**src/rtl/layer1_pkg.sv**
```systemverilog
// Shared layer-1 definitions: lane geometry, sequencer state encoding and an
// address-width helper used by the sequencer, the MAC array and downstream blocks.
package layer1_pkg;

  localparam int unsigned LANES        = 10;
  localparam int unsigned DATA_W       = 16;
  localparam int unsigned COL_W        = LANES * DATA_W;
  localparam int unsigned DRAIN_CYCLES = 3;

  typedef enum logic [2:0] {
    IDLE,
    CLEAR,
    ISSUE,
    DRAIN,
    WAIT
  } state_e;

  // Address/index width that stays at least one bit for single-entry ranges.
  function automatic int unsigned addr_w(input int unsigned n);
    return (n > 1) ? $clog2(n) : 1;
  endfunction

endpackage

```
**src/rtl/layer1_sequencer.sv**
```systemverilog
// Layer-1 sequencer: walks every output neuron through clear / issue / drain and
// hands each accumulator column downstream through a one-entry valid/ready slot.
module layer1_sequencer
  import layer1_pkg::*;
#(
  parameter int unsigned N_IN  = 784,
  parameter int unsigned N_OUT = 16,
  parameter int unsigned WA_W  = addr_w(N_IN * N_OUT),
  parameter int unsigned PA_W  = addr_w(N_IN),
  parameter int unsigned IDX_W = addr_w(N_OUT)
) (
  input  logic              clk,
  input  logic              reset,
  input  logic              start,
  output logic              busy,
  output logic              done,
  output logic              w_rd_en,
  output logic [WA_W-1:0]   w_addr,
  input  logic [DATA_W-1:0] w_rdata,
  output logic              px_rd_en,
  output logic [PA_W-1:0]   px_addr,
  input  logic [COL_W-1:0]  px_rdata,
  output logic              mac_clr_n,
  output logic [DATA_W-1:0] weight,
  output logic [COL_W-1:0]  pixels,
  input  logic [COL_W-1:0]  column,
  output logic              res_valid,
  input  logic              res_ready,
  output logic [COL_W-1:0]  res_data,
  output logic [IDX_W-1:0]  res_idx
);

  localparam int unsigned        DRAIN_W    = 2;
  localparam logic [PA_W-1:0]    LAST_K     = PA_W'(N_IN - 1);
  localparam logic [IDX_W-1:0]   LAST_J     = IDX_W'(N_OUT - 1);
  localparam logic [DRAIN_W-1:0] LAST_DRAIN = DRAIN_W'(DRAIN_CYCLES - 1);

  state_e              state_q, state_d;
  logic [IDX_W-1:0]    j_q, j_d;
  logic [DRAIN_W-1:0]  drain_q, drain_d;
  logic                busy_q, busy_d;
  logic                done_q, done_d;
  logic                rd_en_q, rd_en_d;
  logic                rd_en_dly_q, rd_en_dly_d;
  logic [WA_W-1:0]     w_addr_q, w_addr_d;
  logic [PA_W-1:0]     px_addr_q, px_addr_d;
  logic                mac_clr_n_q, mac_clr_n_d;
  logic [DATA_W-1:0]   weight_q, weight_d;
  logic [COL_W-1:0]    pixels_q, pixels_d;
  logic                res_valid_q, res_valid_d;
  logic [COL_W-1:0]    res_data_q, res_data_d;
  logic [IDX_W-1:0]    res_idx_q, res_idx_d;

  logic hs_c;
  logic slot_free_c;
  logic capture_c;

  assign hs_c        = res_valid_q & res_ready;
  assign slot_free_c = ~res_valid_q | res_ready;

  // Next-state, counters, result slot and data stage.
  always_comb begin
    state_d     = state_q;
    j_d         = j_q;
    drain_d     = drain_q;
    busy_d      = busy_q;
    done_d      = 1'b0;
    w_addr_d    = w_addr_q;
    px_addr_d   = px_addr_q;
    res_valid_d = res_valid_q;
    res_data_d  = res_data_q;
    res_idx_d   = res_idx_q;
    capture_c   = 1'b0;

    if (hs_c) begin
      res_valid_d = 1'b0;
    end
    // The final column of a run leaving the slot ends the run.
    if (hs_c && busy_q && (state_q == IDLE) && (res_idx_q == LAST_J)) begin
      busy_d = 1'b0;
      done_d = 1'b1;
    end

    case (state_q)
      IDLE: begin
        if (start && !busy_q) begin
          state_d   = CLEAR;
          busy_d    = 1'b1;
          j_d       = '0;
          w_addr_d  = '0;
          px_addr_d = '0;
        end
      end
      CLEAR: state_d = ISSUE;
      ISSUE: begin
        // Weight address runs across neurons, so neuron j starts at j*N_IN.
        w_addr_d = w_addr_q + WA_W'(1);
        if (px_addr_q == LAST_K) begin
          px_addr_d = '0;
          drain_d   = '0;
          state_d   = DRAIN;
        end else begin
          px_addr_d = px_addr_q + PA_W'(1);
        end
      end
      DRAIN: begin
        if (drain_q == LAST_DRAIN) begin
          if (slot_free_c) begin
            capture_c = 1'b1;
          end else begin
            state_d = WAIT;
          end
        end else begin
          drain_d = drain_q + DRAIN_W'(1);
        end
      end
      WAIT:    capture_c = slot_free_c;
      default: state_d = IDLE;
    endcase

    if (capture_c) begin
      res_valid_d = 1'b1;
      res_data_d  = column;
      res_idx_d   = j_q;
      if (j_q == LAST_J) begin
        state_d = IDLE;
      end else begin
        j_d     = j_q + IDX_W'(1);
        state_d = CLEAR;
      end
    end

    rd_en_d     = (state_d == ISSUE);
    rd_en_dly_d = rd_en_q;
    mac_clr_n_d = (state_d != CLEAR);
    weight_d    = rd_en_dly_q ? w_rdata : '0;
    pixels_d    = rd_en_dly_q ? px_rdata : '0;
  end

  always_ff @(posedge clk) begin
    if (!reset) begin
      state_q     <= IDLE;
      j_q         <= '0;
      drain_q     <= '0;
      busy_q      <= 1'b0;
      done_q      <= 1'b0;
      rd_en_q     <= 1'b0;
      rd_en_dly_q <= 1'b0;
      w_addr_q    <= '0;
      px_addr_q   <= '0;
      mac_clr_n_q <= 1'b0;
      weight_q    <= '0;
      pixels_q    <= '0;
      res_valid_q <= 1'b0;
      res_data_q  <= '0;
      res_idx_q   <= '0;
    end else begin
      state_q     <= state_d;
      j_q         <= j_d;
      drain_q     <= drain_d;
      busy_q      <= busy_d;
      done_q      <= done_d;
      rd_en_q     <= rd_en_d;
      rd_en_dly_q <= rd_en_dly_d;
      w_addr_q    <= w_addr_d;
      px_addr_q   <= px_addr_d;
      mac_clr_n_q <= mac_clr_n_d;
      weight_q    <= weight_d;
      pixels_q    <= pixels_d;
      res_valid_q <= res_valid_d;
      res_data_q  <= res_data_d;
      res_idx_q   <= res_idx_d;
    end
  end

  assign busy      = busy_q;
  assign done      = done_q;
  assign w_rd_en   = rd_en_q;
  assign px_rd_en  = rd_en_q;
  assign w_addr    = w_addr_q;
  assign px_addr   = px_addr_q;
  assign mac_clr_n = mac_clr_n_q;
  assign weight    = weight_q;
  assign pixels    = pixels_q;
  assign res_valid = res_valid_q;
  assign res_data  = res_data_q;
  assign res_idx   = res_idx_q;

endmodule

```
**config.mk**
```make
export PLATFORM = ihp-sg13g2
export DESIGN_NAME = layer1_sequencer
export DESIGN_NICKNAME = d
export VERILOG_FILES = /design/src/rtl/layer1_pkg.sv /design/src/rtl/layer1_sequencer.sv
export SDC_FILE = /design/constraint.sdc
export NUM_CORES = 1
export LEC_CHECK = 0
export ABC_AREA = 1
export ABC_CLOCK_PERIOD_IN_PS = 1600
export BUFFER_PORTS_ARGS = -buffer_cell sg13g2_buf_2
export CAP_MARGIN = 20
export CORE_ASPECT_RATIO = 1.25
export CORE_MARGIN = 35
export CORE_UTILIZATION = 45
export CTS_CLUSTER_SIZE = 5
export DETAILED_ROUTE_END_ITERATION = 16
export GPL_ROUTABILITY_DRIVEN = 0
export PLACE_DENSITY = 0.78
export SYNTH_ARGS = -nofsm -noshare
export SYNTH_HDL_FRONTEND = slang
export SYNTH_SLANG_ARGS = --single-unit
```
**constraint.sdc**
```tcl
create_clock -name clk -period 1.6 [get_ports clk]
set_input_delay 0.08 -clock clk [delete_from_list [all_inputs] [get_ports clk]]
set_output_delay 0.08 -clock clk [all_outputs]
set_load 0.1 [all_outputs]
```
**ihp-sg13g2_excerpts/config.mk**
```make
# Some lines of ihp-sg13g2/config.mk
# A value set with ?= is a default, which the design's own settings replace.
export DONT_USE_CELLS += \
sg13g2_lgcp_1 \
sg13g2_sighold \
sg13g2_slgcp_1 \
sg13g2_dfrbp_2
export IO_PLACER_V ?= Metal2
export IO_PLACER_H ?= Metal3
export CORE_MARGIN ?= 17.5
export PLACE_DENSITY ?= 0.65
export MIN_ROUTING_LAYER    ?= Metal2
export MAX_ROUTING_LAYER    ?= Metal5
```
**ihp-sg13g2_excerpts/tech.lef**
```lef
# Some lines of ihp-sg13g2/lef/sg13g2_tech.lef
LAYER Metal1
  TYPE ROUTING ;
  DIRECTION HORIZONTAL ;
  PITCH 0.42 ;
  WIDTH 0.16 ;
END Metal1
LAYER Metal2
  TYPE ROUTING ;
  DIRECTION VERTICAL ;
  PITCH 0.48 ;
  WIDTH 0.20 ;
END Metal2
LAYER Metal3
  TYPE ROUTING ;
  DIRECTION HORIZONTAL ;
  PITCH 0.42 ;
  WIDTH 0.20 ;
END Metal3
LAYER Metal4
  TYPE ROUTING ;
  DIRECTION VERTICAL ;
  PITCH 0.48 ;
  WIDTH 0.20 ;
END Metal4
LAYER Metal5
  TYPE ROUTING ;
  DIRECTION HORIZONTAL ;
  PITCH 0.42 ;
  WIDTH 0.20 ;
END Metal5
# Some lines of ihp-sg13g2/lef/sg13g2_stdcell.lef
SITE CoreSite
  CLASS CORE ;
  SIZE 0.48 BY 3.78 ;
END CoreSite
```
**ihp-sg13g2_excerpts/setRC.tcl**
```tcl
# Some lines of ihp-sg13g2/setRC.tcl
# Resistance in kohm and capacitance in pF, per um of wire. Final timing uses extracted values instead.
set_layer_rc -layer Metal2 -resistance 2.53519E-03 -capacitance 1.69121E-04
set_layer_rc -layer Metal3 -resistance 1.54329E-03 -capacitance 1.82832E-04
set_layer_rc -layer Metal4 -resistance 6.31424E-04 -capacitance 1.66454E-04
set_layer_rc -layer Metal5 -resistance 6.84051E-04 -capacitance 8.57431E-05
set_wire_rc -signal -resistance 2.07259E-03 -capacitance 1.73072E-04
set_wire_rc -clock -resistance 2.48603E-03 -capacitance 1.44812E-04
```
**ihp-sg13g2_excerpts/cells.lib**
```liberty
/* Parts of the Liberty data used for synthesis and timing (excerpt, values as in the source).
   Cells: for some kinds of gate, the type with the most instances after synthesis of run 1. It also
   covers part of the worst setup path after synthesis of run 1. Delay tables are given for some
   arcs of that path. The other tables are samples, cut to their first index points. Other cells,
   attributes and tables are omitted. */
/* ihp-sg13g2/lib/sg13g2_stdcell_typ_1p20V_25C.lib */
library (sg13g2_stdcell_typ_1p20V_25C) {
  delay_model : table_lookup;
  capacitive_load_unit (1,pf);
  leakage_power_unit : "1pW";
  time_unit : "1ns";
  voltage_unit : "1V";
  nom_temperature : 25;
  nom_voltage : 1.2;
  operating_conditions (sg13g2_stdcell_typ_1p20V_25C) {
    process : 1;
    temperature : 25;
    voltage : 1.2;
  }
  lu_table_template (TIMING_DELAY_7x7ds1) {
    variable_1 : input_net_transition;
    variable_2 : total_output_net_capacitance;
  }
  power_lut_template (passive_POWER_7x1ds1) {
    variable_1 : input_transition_time;
  }
  cell (sg13g2_a21oi_1) {
    area : 9.072;
    cell_leakage_power : 114.477;
    pin (Y) {
      direction : "output";
      function : "!((A1*A2)+B1)";
    }
    pin (A1) {
      direction : "input";
      capacitance : 0.00301392;
    }
    pin (A2) {
      direction : "input";
      capacitance : 0.00304949;
    }
    pin (B1) {
      direction : "input";
      capacitance : 0.00287829;
    }
  }
  cell (sg13g2_dfrbpq_1) {
    area : 48.9888;
    cell_leakage_power : 510.516;
    pin (Q) {
      direction : "output";
      function : "IQ";
      timing () {
        related_pin : "CLK";
        timing_sense : non_unate;
        timing_type : rising_edge;
        cell_rise (TIMING_DELAY_7x7ds1) {
          index_1 ("0.0186, 0.0966, 0.174, 0.3294, 0.6408, 1.263, 2.5074");
          index_2 ("0.001, 0.0234, 0.039, 0.0648, 0.108, 0.18, 0.3");
          values ( \
            "0.156312, 0.221556, 0.264872, 0.336742, 0.456284, 0.655461, 0.98727", \
            "0.193883, 0.259702, 0.303134, 0.374646, 0.494267, 0.693571, 1.02603", \
            "0.219552, 0.28525, 0.328671, 0.400172, 0.519756, 0.718981, 1.05283", \
            "0.258003, 0.323679, 0.367198, 0.438686, 0.558207, 0.75734, 1.0894", \
            "0.313349, 0.378983, 0.422406, 0.494019, 0.613563, 0.812697, 1.14462", \
            "0.389671, 0.455303, 0.498808, 0.570266, 0.689911, 0.889149, 1.22102", \
            "0.492522, 0.55849, 0.601935, 0.673454, 0.793027, 0.992345, 1.32417" \
          );
        }
      }
    }
    pin (CLK) {
      direction : "input";
      capacitance : 0.00276968;
      internal_power () {
        rise_power (passive_POWER_7x1ds1) {
          index_1 ("0.0186, 0.0966, 0.174");
          values ( \
            "0.0110468, 0.0106605, 0.0106869" \
          );
        }
      }
    }
    pin (D) {
      direction : "input";
      capacitance : 0.00141962;
    }
    pin (RESET_B) {
      direction : "input";
      capacitance : 0.00508666;
    }
    ff (IQ,IQN) {
      clear : "RESET_B'";
      clocked_on : "CLK";
      next_state : "D";
    }
  }
  cell (sg13g2_inv_1) {
    area : 5.4432;
    cell_leakage_power : 63.0032;
    pin (Y) {
      direction : "output";
      function : "!(A)";
    }
    pin (A) {
      direction : "input";
      capacitance : 0.00286745;
    }
  }
  cell (sg13g2_nor2_1) {
    area : 7.2576;
    pin (Y) {
      direction : "output";
      function : "!(A+B)";
      timing () {
        related_pin : "B";
        timing_sense : negative_unate;
        timing_type : combinational;
        cell_rise (TIMING_DELAY_7x7ds1) {
          index_1 ("0.0186, 0.0966, 0.174, 0.3294, 0.6408, 1.263, 2.5074");
          index_2 ("0.001, 0.0234, 0.039, 0.0648, 0.108, 0.18, 0.3");
          values ( \
            "0.0354437, 0.167884, 0.257977, 0.406183, 0.654438, 1.06774, 1.75696", \
            "0.0583183, 0.203188, 0.293381, 0.442158, 0.690831, 1.10461, 1.79402", \
            "0.0706742, 0.236449, 0.327929, 0.476635, 0.725244, 1.14, 1.82824", \
            "0.0875366, 0.294866, 0.395804, 0.54924, 0.798443, 1.21217, 1.90141", \
            "0.110238, 0.382659, 0.507416, 0.682432, 0.944948, 1.36212, 2.05097", \
            "0.139966, 0.503209, 0.664244, 0.885028, 1.19355, 1.64636, 2.34522", \
            "0.178398, 0.659607, 0.878351, 1.16965, 1.5666, 2.11326, 2.89652" \
          );
        }
      }
    }
    pin (A) {
      direction : "input";
      capacitance : 0.00304068;
    }
    pin (B) {
      direction : "input";
      capacitance : 0.00291906;
    }
  }
  cell (sg13g2_nor2b_1) {
    area : 9.072;
    cell_leakage_power : 130.258;
    pin (Y) {
      direction : "output";
      function : "!(A+!B_N)";
    }
    pin (A) {
      direction : "input";
      capacitance : 0.00292348;
    }
    pin (B_N) {
      direction : "input";
      capacitance : 0.00226593;
    }
  }
  cell (sg13g2_o21ai_1) {
    area : 9.072;
    cell_leakage_power : 126.64;
    pin (Y) {
      direction : "output";
      function : "!((A1+A2)*B1)";
      timing () {
        related_pin : "A2";
        timing_sense : negative_unate;
        timing_type : combinational;
        cell_rise (TIMING_DELAY_7x7ds1) {
          index_1 ("0.0186, 0.0966, 0.174, 0.3294, 0.6408, 1.263, 2.5074");
          index_2 ("0.001, 0.0234, 0.039, 0.0648, 0.108, 0.18, 0.3");
          values ( \
            "0.0584838, 0.216364, 0.323736, 0.501108, 0.797254, 1.29094, 2.11355", \
            "0.0878974, 0.251992, 0.359716, 0.537206, 0.834034, 1.32767, 2.1505", \
            "0.108542, 0.286795, 0.394957, 0.572486, 0.869307, 1.3633, 2.186", \
            "0.138326, 0.351492, 0.466028, 0.646014, 0.942668, 1.43697, 2.25916", \
            "0.182284, 0.454787, 0.590403, 0.787454, 1.09313, 1.58775, 2.4096", \
            "0.246029, 0.602823, 0.773941, 1.01491, 1.36082, 1.8818, 2.7062", \
            "0.341258, 0.812032, 1.03885, 1.34698, 1.78162, 2.39048, 3.28783" \
          );
        }
      }
    }
    pin (A1) {
      direction : "input";
      capacitance : 0.00337155;
    }
    pin (A2) {
      direction : "input";
      capacitance : 0.0033406;
    }
    pin (B1) {
      direction : "input";
      capacitance : 0.00320963;
    }
  }
}
```
Cells and area after synthesis of run 1, for the excerpt's cell types
cells by type
  cell              count  area (um^2)
  dfrbpq_1          379    18566.8
  inv_1             200    1088.6
  a21oi_1           188    1705.5
  o21ai_1           181    1642.0
  nor2b_1           177    1605.7
  nor2_1            26     188.7
  other types (18)  179    1512.8
  total             1330   26310.2

Slew, load and delay along the worst setup path after synthesis of run 1
OpenSTA, ideal clock, no wires.

launch
  path type = reg-to-reg
  clock arrival at the launching flip-flop = 0.0000 ns

arcs
  cell      arc       edge in and out  slew at the input (ns)  fanout  load (pF)  arc delay (ns)
  dfrbpq_1  CLK -> Q  rise -> rise     0.0000                  2       0.1087     0.4492
  buf_8     A -> X    rise -> rise     0.4451                  6       0.0188     0.1801
  nand3_1   A -> Y    rise -> fall     0.0420                  3       0.0115     0.1174
  nor2_2    B -> Y    fall -> rise     0.1748                  4       0.0152     0.1255
  nand2_2   A -> Y    rise -> fall     0.1051                  3       0.0088     0.0709
  nor2_1    B -> Y    fall -> rise     0.0903                  3       0.0121     0.1280
  nand2_2   A -> Y    rise -> fall     0.1255                  4       0.0119     0.0841
  nor2_1    B -> Y    fall -> rise     0.1000                  2       0.0059     0.0908
  nand2_1   A -> Y    rise -> fall     0.0809                  2       0.0062     0.0736
  o21ai_1   A2 -> Y   fall -> rise     0.0990                  1       0.0029     0.1027
  nand2_1   A -> Y    rise -> fall     0.0772                  1       0.0028     0.0560
  a21oi_1   B1 -> Y   fall -> rise     0.0398                  1       0.0014     0.0541

end of the path
  arrival = 1.5323 ns
  required time = 1.4690 ns
  slack = -0.0633 ns

==> results of run 1 <==
==> layer usage <==
| layer | wire (µm) | global-route usage, % | up-vias |
|---|---|---|---|
| Metal5 | 841 | 0.283 | - |
| Metal4 | 12700 | 3.25 | 60 |
| Metal3 | 52100 | 23.5 | 1221 |
| Metal2 | 59600 | 39.3 | 8475 |
| Metal1 | - | - | 7365 |
==> report_power, final <==
part	switching [W]	total, W	internal [W]
sequential	0.0000333	0.0130	0.0130
combinational	0.000902	0.00175	0.000845
clock	0.00386	0.0127	0.00881
total	0.00480	0.0274	0.0226
==> final timing paths <==
check / endpoint / slack (ns) / cells after the start
min reg2reg: px_addr[9]$_SDFFE_PN0P_ / 0.28 / 1
max reg2reg: res_data[96]$_SDFFE_PN0P_ / 0.08 / 11
min: busy$_SDFF_PN0_ / 0.06 / 4
max: res_data[96]$_SDFFE_PN0P_ / 0.08 / 11
==> flip-flops by register name, indices dropped and copies added (netlist names) <==
signal,cells
res_idx,4
w_addr,14
weight,16
busy,1
j_q,4
px_addr,10
drain_q,2
done,1
rd_en_dly_q,1
state_q,3
pixels,160
mac_clr_n,1
res_valid,1
res_data,160
px_rd_en,1
==> worst max-delay path: cells and delay by family, from the launching register on <==
kind	cells	cell delay (ns)
AND/OR/NAND/NOR	3	0.30
flip-flops	1	0.19
AO/OA/AOI/OAI	3	0.33
buffers and inverters	5	0.57
==> cell families after synthesis <==
kind of cell	synth area share (%)
flip-flops	70.6
other	0.0276
AO/OA/AOI/OAI	13.5
AND/OR/NAND/NOR	9.28
buffers and inverters	6.61
==> per-stage QoR <==
stage               setup TNS (ns)  worst slack (ns)
global placement                 0             0.160
detailed placement         -0.0487           -0.0371
floorplan                  -0.0215           -0.0215
finish                           0            0.0755
CTS                              0            0.0341
global route              -0.00224          -0.00114
==> layout make-up <==
class                           count  share of cell area, %
Sequential cell                   379                   40.4
Clock buffer                      108                   9.69
Tie cell                          379                   5.98
Multi-Input combinational cell    665                   13.0
Clock inverter                      1                 0.0118
Timing Repair Buffer             1190                   28.6
Inverter                          200                   2.37
==> layout by cell type (no fill, tap or decap) <==
cell                  netlist  layout
sg13g2_nor3_2               2       2
sg13g2_nand3_1              8       8
sg13g2_nand2_2              2       3
sg13g2_buf_8                1       5
sg13g2_buf_4                1       3
sg13g2_nor2_1              26      26
sg13g2_nand2b_1             2       2
sg13g2_a21oi_1            188     188
sg13g2_buf_16               0      97
sg13g2_nand3b_1             2       2
sg13g2_nor2_2               1       1
sg13g2_a22oi_1             10      10
sg13g2_nand2_1             44      43
sg13g2_dfrbpq_1           379     376
sg13g2_a221oi_1             7       7
sg13g2_buf_1               78     129
sg13g2_nand4_1              4       4
sg13g2_inv_1              200     201
sg13g2_o21ai_1            181     181
sg13g2_tiehi                1     379
sg13g2_nor3_1               9       9
sg13g2_dlygate4sd3_1        0     338
sg13g2_nor2b_1            177     177
sg13g2_nor4_1               1       1
sg13g2_and2_1               1       1
sg13g2_buf_2                5     726
sg13g2_dfrbpq_2             0       3
==> repair_timing <==
item                                   CTS  global route
gates resized for setup                  1             8
endpoints found under the hold margin  341             0
setup endpoints to repair                3            52
hold buffers                           338             0
setup buffers                            0             1
==> results.toml, run 1 <==
[cts]
cts.htree.levels = 4
sinks_on_the_clock_net = 379
tritoncts = "built"
tritoncts.num_buffers = 93
clk-insertion-delay-late_ns = 0.41
clkTransAtPathRegs_ns = 0.02
cts-root-buf = "sg13g2_buf_8"
max-clock-path-buffers = 3

[routing]
via_count = 17121
drt_first_pass_iters = 5
final_routed_drc_violation_total = 0
ratio_of_routed_vias_to_standard_cells = 5.86
antenna_violating_nets_post_route = 0
drtIter0Drc = 1630
totalWireLength_um = 125000
detailed_route_wire_length_per_cell_um = 42.9

[power_and_ir_drop]
leakagePower_nw = 1230
finalPower_w = 0.0274
power.ir.vdd_worst_mv = 8.73
power.density_nw_per_um2 = 596

[synth]
synth.top_cells.by_count = "sg13g2_dfrbpq_1 (379), sg13g2_inv_1 (200), sg13g2_a21oi_1 (188), sg13g2_o21ai_1 (181), sg13g2_nor2b_1 (177)"
synth.yosys.seq_area_share_pct = 70.6
mapped_area_um2 = 26300
synth.most_common_cell = "sg13g2_dfrbpq_1"
synth.ff_latch_count = 379
netlist.top_cell.by_area = "sg13g2_dfrbpq_1"
synthesis.area_per_instance_um2 = 19.8
ys_top_cells_by_area = "sg13g2_dfrbpq_1 (71%), sg13g2_a21oi_1 (6.5%), sg13g2_o21ai_1 (6.2%)"
ys.flop_type = "sg13g2_dfrbpq_1"
netlist_instances = 1330
synth_warnings = 1
synthDominantCellAreaShare_pct = 70.6
synth.distinct_cells = 24

[worst_setup_path]
end_kind = "register"
worst-endpoint-required_ns = 1.87
critical_path.slowest_cell = "sg13g2_dfrbpq_1"
crit_path_cell_trace = "inv_1, nand3_1, nor2_1, inv_1, o21ai_1, nand2_2, buf_8, buf_1, buf_1, o21ai_1, a21oi_1"
timing.critical_path.slowest_cell_delay_ns = 0.19
setup.worst_path.class = "reg2reg"
crit_fanout = 8
worst_r2r_startpoint = "state_q[2]$_SDFF_PN0_"
startpoint_type = "register"
worst_ep_arrival_time_ns = 1.79
critPathLaunch = "state_q[2]$_SDFF_PN0_"

[timing]
finalHoldViolCount = 0
drv_fanout = 1
slew-limit-headroom_pct = 81.5
finClkSkew_ns = 0.0192
max_clock_freq_ghz = 0.656
period_needed_ns = 1.52
worst_slew_pin_slew_ns = 0.463
period_share_pct = 95.3
setup_violations = 0
timing_max_transition_violations_final = 0
hold_ws_ns = 0.0576

[die]
fp.dieArea_um2 = 97400
start_util_pct = 46.0
die_h_um = 340
tapCellCount = 0
design.core.area_um2 = 57200
die_width_um = 286
num_rows = 70
floorplan.io_pins = 710

[global_routing]
grt_antenna_before_repair = 1
grt_max_degree = 17
first_global_vias = 16301
grt_pass1_wl_um = 166000
grt_util_all_layers_pct = 16.1
globalRoute.totalOverflow = 0

[cells_and_area]
antenna_cells_inserted = 0
multiInputGateArea_um2 = 6000
final_cell_count_no_fill = 2922
fillers = 1736
final_area_um2 = 46000
final_net_count = 3248
area.sequential_um2 = 18600
final_layout_size_suffix_gt1_share_pct = 28.7
final_core_util_pct = 80.5
area_growth_syn_to_layout_pct = 74.9

[place]
placed_cell_area_um2 = 36000
port-buffer-count = 709
post_detail_place_hpwl_um = 77500
dpl.cell_count = 2474

[flow_run]
drv_cap = 0

[status]
outcome = "complete, but fails checks"
violations = "max-fanout violations"

[worst_hold_path]
timing.hold.worst.start = "start"
worstHoldPathType = "in2reg"
No activity file was read; power rests on OpenSTA's default activity.
==> run 2: changes to the inputs <==
--- a/config.mk
+++ b/config.mk
@@ -9,13 +9,15 @@
 export ABC_CLOCK_PERIOD_IN_PS = 1600
 export BUFFER_PORTS_ARGS = -buffer_cell sg13g2_buf_2
 export CAP_MARGIN = 20
+export CELL_PAD_IN_SITES_DETAIL_PLACEMENT = 0
+export CELL_PAD_IN_SITES_GLOBAL_PLACEMENT = 1
 export CORE_ASPECT_RATIO = 1.25
 export CORE_MARGIN = 35
-export CORE_UTILIZATION = 45
+export CORE_UTILIZATION = 37
 export CTS_CLUSTER_SIZE = 5
 export DETAILED_ROUTE_END_ITERATION = 16
 export GPL_ROUTABILITY_DRIVEN = 0
-export PLACE_DENSITY = 0.78
+export PLACE_DENSITY = 0.81
 export SYNTH_ARGS = -nofsm -noshare
 export SYNTH_HDL_FRONTEND = slang
 export SYNTH_SLANG_ARGS = --single-unit
==> results.toml, run 2 (synthesis results as in run 1) <==
[status]
outcome = "complete, but fails checks"
violations = "max-fanout violations"

[worst_setup_path]
worst_r2r_startpoint = "state_q[2]$_SDFF_PN0_"
setup.worst_path.class = "reg2reg"
stages_on_the_worst_setup_path = 11
worst_ep_arrival_time_ns = 1.60
crit_path_cell_trace = "inv_1, nand3_1, nor2_1, inv_1, o21ai_1, nand2_2, buf_4, buf_2, buf_1, o21ai_1, a21oi_1"
crit_buf_inv = 5
end_kind = "register"
startpoint_type = "register"
timing.critical_path.slowest_cell_delay_ns = 0.19
critical_path.slowest_cell = "sg13g2_dfrbpq_1"
path_delay_family = "buffers and inverters"
setup_slack_reg_to_reg_ns = 0.18
worst-endpoint-required_ns = 1.78
worstReg2RegEnd = "res_data[130]$_SDFFE_PN0P_"
worstRegToRegCells = 11
crit_fanout = 8

[timing]
timing_max_transition_violations_final = 0
max_clock_freq_ghz = 0.703
hold_ws_ns = 0.0573
setup_violations = 0
slew-limit-headroom_pct = 89.3
period_share_pct = 88.9
worst_slew_pin_slew_ns = 0.268
finalHoldViolCount = 0
drv_fanout = 1
period_needed_ns = 1.42
finClkSkew_ns = 0.0101

[cts]
clkTransAtPathRegs_ns = 0.02
sinks_on_the_clock_net = 379
max-clock-path-buffers = 3
tritoncts = "built"
cts.htree.levels = 4
cts-root-buf = "sg13g2_buf_16"
tritoncts.num_buffers = 93
clk-insertion-delay-late_ns = 0.32

[power_and_ir_drop]
p_int_w = 0.0226
share_clk_of_total_power_pct = 45.8
finalPower_w = 0.0271
power.density_nw_per_um2 = 591
leakagePower_nw = 2000
power.ir.vdd_worst_mv = 10.4
netSwitchingPower_w = 0.00451
power.share.switching_pct = 16.6
power_frac_seq_pct = 47.9
combinationalPowerShare_pct = 6.3

[global_routing]
grt_max_degree = 17
grt_pass1_wl_um = 150000
first_global_vias = 16054
globalRoute.totalOverflow = 0
grt_util_all_layers_pct = 12.3
grt_antenna_before_repair = 0

[die]
start_util_pct = 37.5
tapCellCount = 0
floorplan.io_pins = 710
design.core.area_um2 = 70200
die_h_um = 368
fp.dieArea_um2 = 114000
num_rows = 78
die_width_um = 309

[routing]
metal2_routed_length_um = 46800
ratio_of_routed_vias_to_standard_cells = 5.24
drt_first_pass_iters = 4
detailed_route_wire_length_per_cell_um = 38.7
antenna_violating_nets_post_route = 0
via_count = 15308
route.metal3.wl_um = 62900
final_routed_drc_violation_total = 0
top_layer = "Metal5"
drtIter0Drc = 988
totalWireLength_um = 113000
wl_metal4_um = 2820

[cells_and_area]
final_net_count = 3253
final_layout_size_suffix_gt1_share_pct = 28.5
fillers = 3004
mostFrequentLayoutCells = "sg13g2_buf_2 (722), sg13g2_tiehi (379), sg13g2_dfrbpq_1 (376)"
antenna_cells_inserted = 0
area_growth_syn_to_layout_pct = 74.6
commonest_non_fill_non_tap_cell_in_the_layout = "sg13g2_buf_2"

[place]
port-buffer-count = 709
post_detail_place_hpwl_um = 81700

[flow_run]
drv_cap = 0

[worst_hold_path]
hold-path-endpoint = "res_data[62]$_SDFFE_PN0P_"
worstHoldPathType = "in2reg"
timing.hold.worst_path_depth = 3
timing.hold.worst.start = "column[62]"
[run 2: worst max path at each step]
stage	slack, ns	from	to
detailed placement	0.15	state_q[2]$_SDFF_PN0_	res_data[128]$_SDFFE_PN0P_
global route	-0.02	state_q[2]$_SDFF_PN0_	res_data[135]$_SDFFE_PN0P_
CTS	0.13	state_q[2]$_SDFF_PN0_	res_data[128]$_SDFFE_PN0P_
global placement	0.15	state_q[2]$_SDFF_PN0_	res_data[54]$_SDFFE_PN0P_
floorplan	-0.02	px_addr[1]$_SDFFE_PN0P_	px_addr[9]$_SDFFE_PN0P_
finish	0.18	state_q[2]$_SDFF_PN0_	res_data[130]$_SDFFE_PN0P_
[run 2: through the flow]
stage | utilization, % | instance area, µm² | instances | setup WS [ns] | TNS, ns
3_3_place_gp | 51.3 | 36000 | 2481 | 0.155 | 0
6_report | 65.4 | 45900 | 2923 | 0.177 | 0
5_1_grt | 65.4 | 45900 | 2923 | -0.0178 | -0.0178
2_1_floorplan | - | 29100 | 1708 | -0.0215 | -0.0215
3_5_place_dp | 51.3 | 36000 | 2482 | 0.148 | 0
4_1_cts | 65.4 | 45900 | 2922 | 0.127 | 0
[run 2: layout make-up]
class	instances	area, µm²	share of cell area (%)
repair buffers	1195	13100	28.4
flip-flops and latches	379	18600	40.4
inverters	200	1090	2.37
clock inverters	1	5.44	0.0118
multi-input cells	665	6000	13.1
clock buffers	104	4450	9.69
tie cells	379	2750	5.99
[run 2: per-layer routing]
layer | track usage [%] | up-vias
Metal1 | - | 7374
Metal2 | 24.4 | 7417
Metal3 | 24.4 | 487
Metal4 | 0.242 | 30
Metal5 | 0.112 | -
[run 2: worst reg2reg max path: stages (launching register included)]
cell and delay (ns):
sg13g2_dfrbpq_1 0.19, sg13g2_inv_1 0.07, sg13g2_nand3_1 0.10, sg13g2_nor2_1 0.07
sg13g2_inv_1 0.05, sg13g2_o21ai_1 0.06, sg13g2_nand2_2 0.08, sg13g2_buf_4 0.12
sg13g2_buf_2 0.14, sg13g2_buf_1 0.17, sg13g2_o21ai_1 0.15, sg13g2_a21oi_1 0.08
[run 2: what timing repair did]
action | 4_1_cts | 5_1_grt
endpoints found under the setup margin | 0 | 40
endpoints found under the hold margin | 335 | 0
gates resized for setup | 0 | 3
hold buffers | 335 | 0
setup buffers | 0 | 1
[run 2: power by group through the flow]
stage | combinational [W] | sequential, W | clock [W]
2_1_floorplan | 0.000355 | 0.0133 | 0
6_report | 0.00171 | 0.0130 | 0.0124
4_1_cts | 0.00161 | 0.0130 | 0.0124
3_3_place_gp | 0.00103 | 0.0131 | 0
3_5_place_dp | 0.00104 | 0.0131 | 0
5_1_grt | 0.00179 | 0.0130 | 0.0128
==> run 3: changes to the inputs <==
--- a/config.mk
+++ b/config.mk
@@ -5,7 +5,6 @@
 export SDC_FILE = /design/constraint.sdc
 export NUM_CORES = 1
 export LEC_CHECK = 0
-export ABC_AREA = 1
 export ABC_CLOCK_PERIOD_IN_PS = 1600
 export BUFFER_PORTS_ARGS = -buffer_cell sg13g2_buf_2
 export CAP_MARGIN = 20
@@ -13,11 +12,11 @@
 export CELL_PAD_IN_SITES_GLOBAL_PLACEMENT = 1
 export CORE_ASPECT_RATIO = 1.25
 export CORE_MARGIN = 35
-export CORE_UTILIZATION = 37
+export CORE_UTILIZATION = 39
 export CTS_CLUSTER_SIZE = 5
 export DETAILED_ROUTE_END_ITERATION = 16
 export GPL_ROUTABILITY_DRIVEN = 0
-export PLACE_DENSITY = 0.81
+export PLACE_DENSITY = 0.83
 export SYNTH_ARGS = -nofsm -noshare
 export SYNTH_HDL_FRONTEND = slang
 export SYNTH_SLANG_ARGS = --single-unit
==> results.toml, run 3 <==
[power_and_ir_drop]
combinationalPowerShare_pct = 6.1
leakagePower_nw = 1960
netSwitchingPower_w = 0.00452
power.density_nw_per_um2 = 575
power.ir.vdd_worst_mv = 18.9
share_clk_of_total_power_pct = 45.8
p_int_w = 0.0225
power.share.switching_pct = 16.7
power_frac_seq_pct = 48.1

[cells_and_area]
area_growth_syn_to_layout_pct = 68.3
fillers = 2947
mostFrequentLayoutCells = "sg13g2_buf_2 (729), sg13g2_dfrbpq_1 (379), sg13g2_tiehi (379)"
final_core_util_pct = 66.7
commonest_non_fill_non_tap_cell_in_the_layout = "sg13g2_buf_2"
final_layout_size_suffix_gt1_share_pct = 32.5
antenna_cells_inserted = 0
final_net_count = 3254

[synth]
synth.top_cells.by_count = "sg13g2_dfrbpq_1 (379), sg13g2_a21oi_1 (197), sg13g2_and2_1 (182), sg13g2_nand2b_1 (169), sg13g2_nand2_2 (101)"
synth.ff_latch_count = 379
mapped_area_um2 = 28000
synthesis.area_per_instance_um2 = 20.8
ys.flop_type = "sg13g2_dfrbpq_1"
synth.yosys.seq_area_share_pct = 66.4
synthDominantCellAreaShare_pct = 66.4
netlist_instances = 1344
synth_warnings = 1
netlist.top_cell.by_area = "sg13g2_dfrbpq_1"
synth.most_common_cell = "sg13g2_dfrbpq_1"
ys_top_cells_by_area = "sg13g2_dfrbpq_1 (66%), sg13g2_a21oi_1 (6.4%), sg13g2_and2_1 (5.9%)"
synth.distinct_cells = 34

[cts]
post_cts_resize_count = 0
hold_fix_buffer_count_after_cts = 338
clk-insertion-delay-late_ns = 0.32
sinks_on_the_clock_net = 379
clkTransAtPathRegs_ns = 0.02
max-clock-path-buffers = 3
cts-root-buf = "sg13g2_buf_16"
tritoncts = "built"
postcts_setup_bufs = 0
tritoncts.num_buffers = 93
cts.htree.levels = 4

[global_routing]
grt.metal2_usage_pct = 24.9
grt_max_degree = 17
groute.layer.metal3.usage_pct = 24.2
grt_util_all_layers_pct = 12.3
grt_busiest_layer = "Metal2"
grt_pass1_wl_um = 151000
globalRoute.totalOverflow = 0
first_global_vias = 16100
grt_util_metal4_pct = 0.124
grt_antenna_before_repair = 1

[timing]
setup_tns_ns = 0
period_share_pct = 92.2
max_clock_freq_ghz = 0.678
unrepaired_setup_endpoints_after_global_routing = "no"
setup_violations = 0
finalHoldViolCount = 0
worst_slew_pin_slew_ns = 0.369
drv_fanout = 1
period_needed_ns = 1.48
timing_max_transition_violations_final = 0
finClkSkew_ns = 0.0142
slew-limit-headroom_pct = 85.3

[worst_setup_path]
worst_ep_arrival_time_ns = 1.66
crit_fanout = 7
startpoint_type = "register"
worstRegToRegCells = 9
setup.worst_path.class = "reg2reg"
worst-endpoint-required_ns = 1.79
end_kind = "register"

[place]
port-buffer-count = 709
post_detail_place_hpwl_um = 80600

[routing]
antenna_violating_nets_post_route = 0
drt_first_pass_iters = 5
totalWireLength_um = 113000
final_routed_drc_violation_total = 0
drtIter0Drc = 890
via_count = 15380
ratio_of_routed_vias_to_standard_cells = 5.27
detailed_route_wire_length_per_cell_um = 38.7

[die]
design.core.area_um2 = 70500
floorplan.io_pins = 710
start_util_pct = 39.7
fp.dieArea_um2 = 114000
die_h_um = 369
num_rows = 78
die_width_um = 309
tapCellCount = 0

[worst_hold_path]
timing.hold.worst_path_depth = 4
worstHoldPathType = "in2reg"

[flow_run]
drv_cap = 0

[status]
outcome = "complete, but fails checks"
violations = "max-fanout violations"
run 3: critical path, stage by stage (launching register included):
cell,delay [ns]
sg13g2_dfrbpq_1,0.23
sg13g2_nand3b_1,0.15
sg13g2_or2_1,0.16
sg13g2_a21oi_2,0.14
sg13g2_buf_8,0.13
sg13g2_buf_8,0.08
sg13g2_buf_4,0.11
sg13g2_buf_1,0.15
sg13g2_nand2b_1,0.12
sg13g2_a21oi_1,0.07
run 3: stage by stage:
step                      area, µm²  std cells  setup WS (ns)  total power (W)  hold WS, ns
final                         47000       2917          0.124           0.0270        0.116
after CTS                     47000       2917          0.167           0.0269       0.0809
after global routing          47000       2917         0.0450           0.0275        0.115
after detailed placement      37100       2481          0.160           0.0141        0.231
after floorplan               30700       1722         0.0807           0.0136        0.167
after global placement        37100       2481          0.200           0.0141        0.231
run 3: final cells by class:
| class | count | area [µm²] | area share, % |
|---|---|---|---|
| Clock buffer | 97 | 4400 | 9.36 |
| Inverter | 16 | 87.1 | 0.185 |
| Timing Repair Buffer | 1199 | 13400 | 28.4 |
| Sequential cell | 379 | 18600 | 39.5 |
| Multi-Input combinational cell | 846 | 7850 | 16.7 |
| Tie cell | 379 | 2750 | 5.85 |
| Clock inverter | 1 | 5.44 | 0.0116 |
run 3: path summary, 6_finish.rpt:
path | start | endpoint | slack, ns
setup / recovery | state_q[0]$_SDFF_PN0_ | res_data[41]$_SDFFE_PN0P_ | 0.12
hold / removal | start | busy$_SDFF_PN0_ | 0.12
setup reg to reg | state_q[0]$_SDFF_PN0_ | res_data[41]$_SDFFE_PN0P_ | 0.12
hold reg to reg | w_addr[13]$_SDFFE_PN0P_ | w_addr[13]$_SDFFE_PN0P_ | 0.29
run 3: power by group through the flow:
stage | clock network (W) | logic (W) | registers, W
2_1_floorplan | 0 | 0.000270 | 0.0133
3_3_place_gp | 0 | 0.000972 | 0.0131
3_5_place_dp | 0 | 0.000981 | 0.0131
4_1_cts | 0.0123 | 0.00155 | 0.0130
5_1_grt | 0.0128 | 0.00173 | 0.0130
6_report | 0.0124 | 0.00165 | 0.0130
run 3: logic make-up (layout without fill, tap and decap cells):
kind of cell	Yosys count	after routing	synth area share (%)
AOI/OAI and AO/OA	230	230	7.63
xor gates and xnor gates	2	2	0.104
buffers and inverters	118	1313	5.46
DFF	379	379	66.4
muxes	1	1	0.0649
other	1	379	0.0260
and+or+nand+nor	613	613	20.3
run 3: layer usage:
| metal | wire length (µm) | up-vias |
|---|---|---|
| Metal1 | - | 7434 |
| Metal2 | 47300 | 7413 |
| Metal3 | 61900 | 491 |
| Metal4 | 2930 | 42 |
| Metal5 | 580 | - |
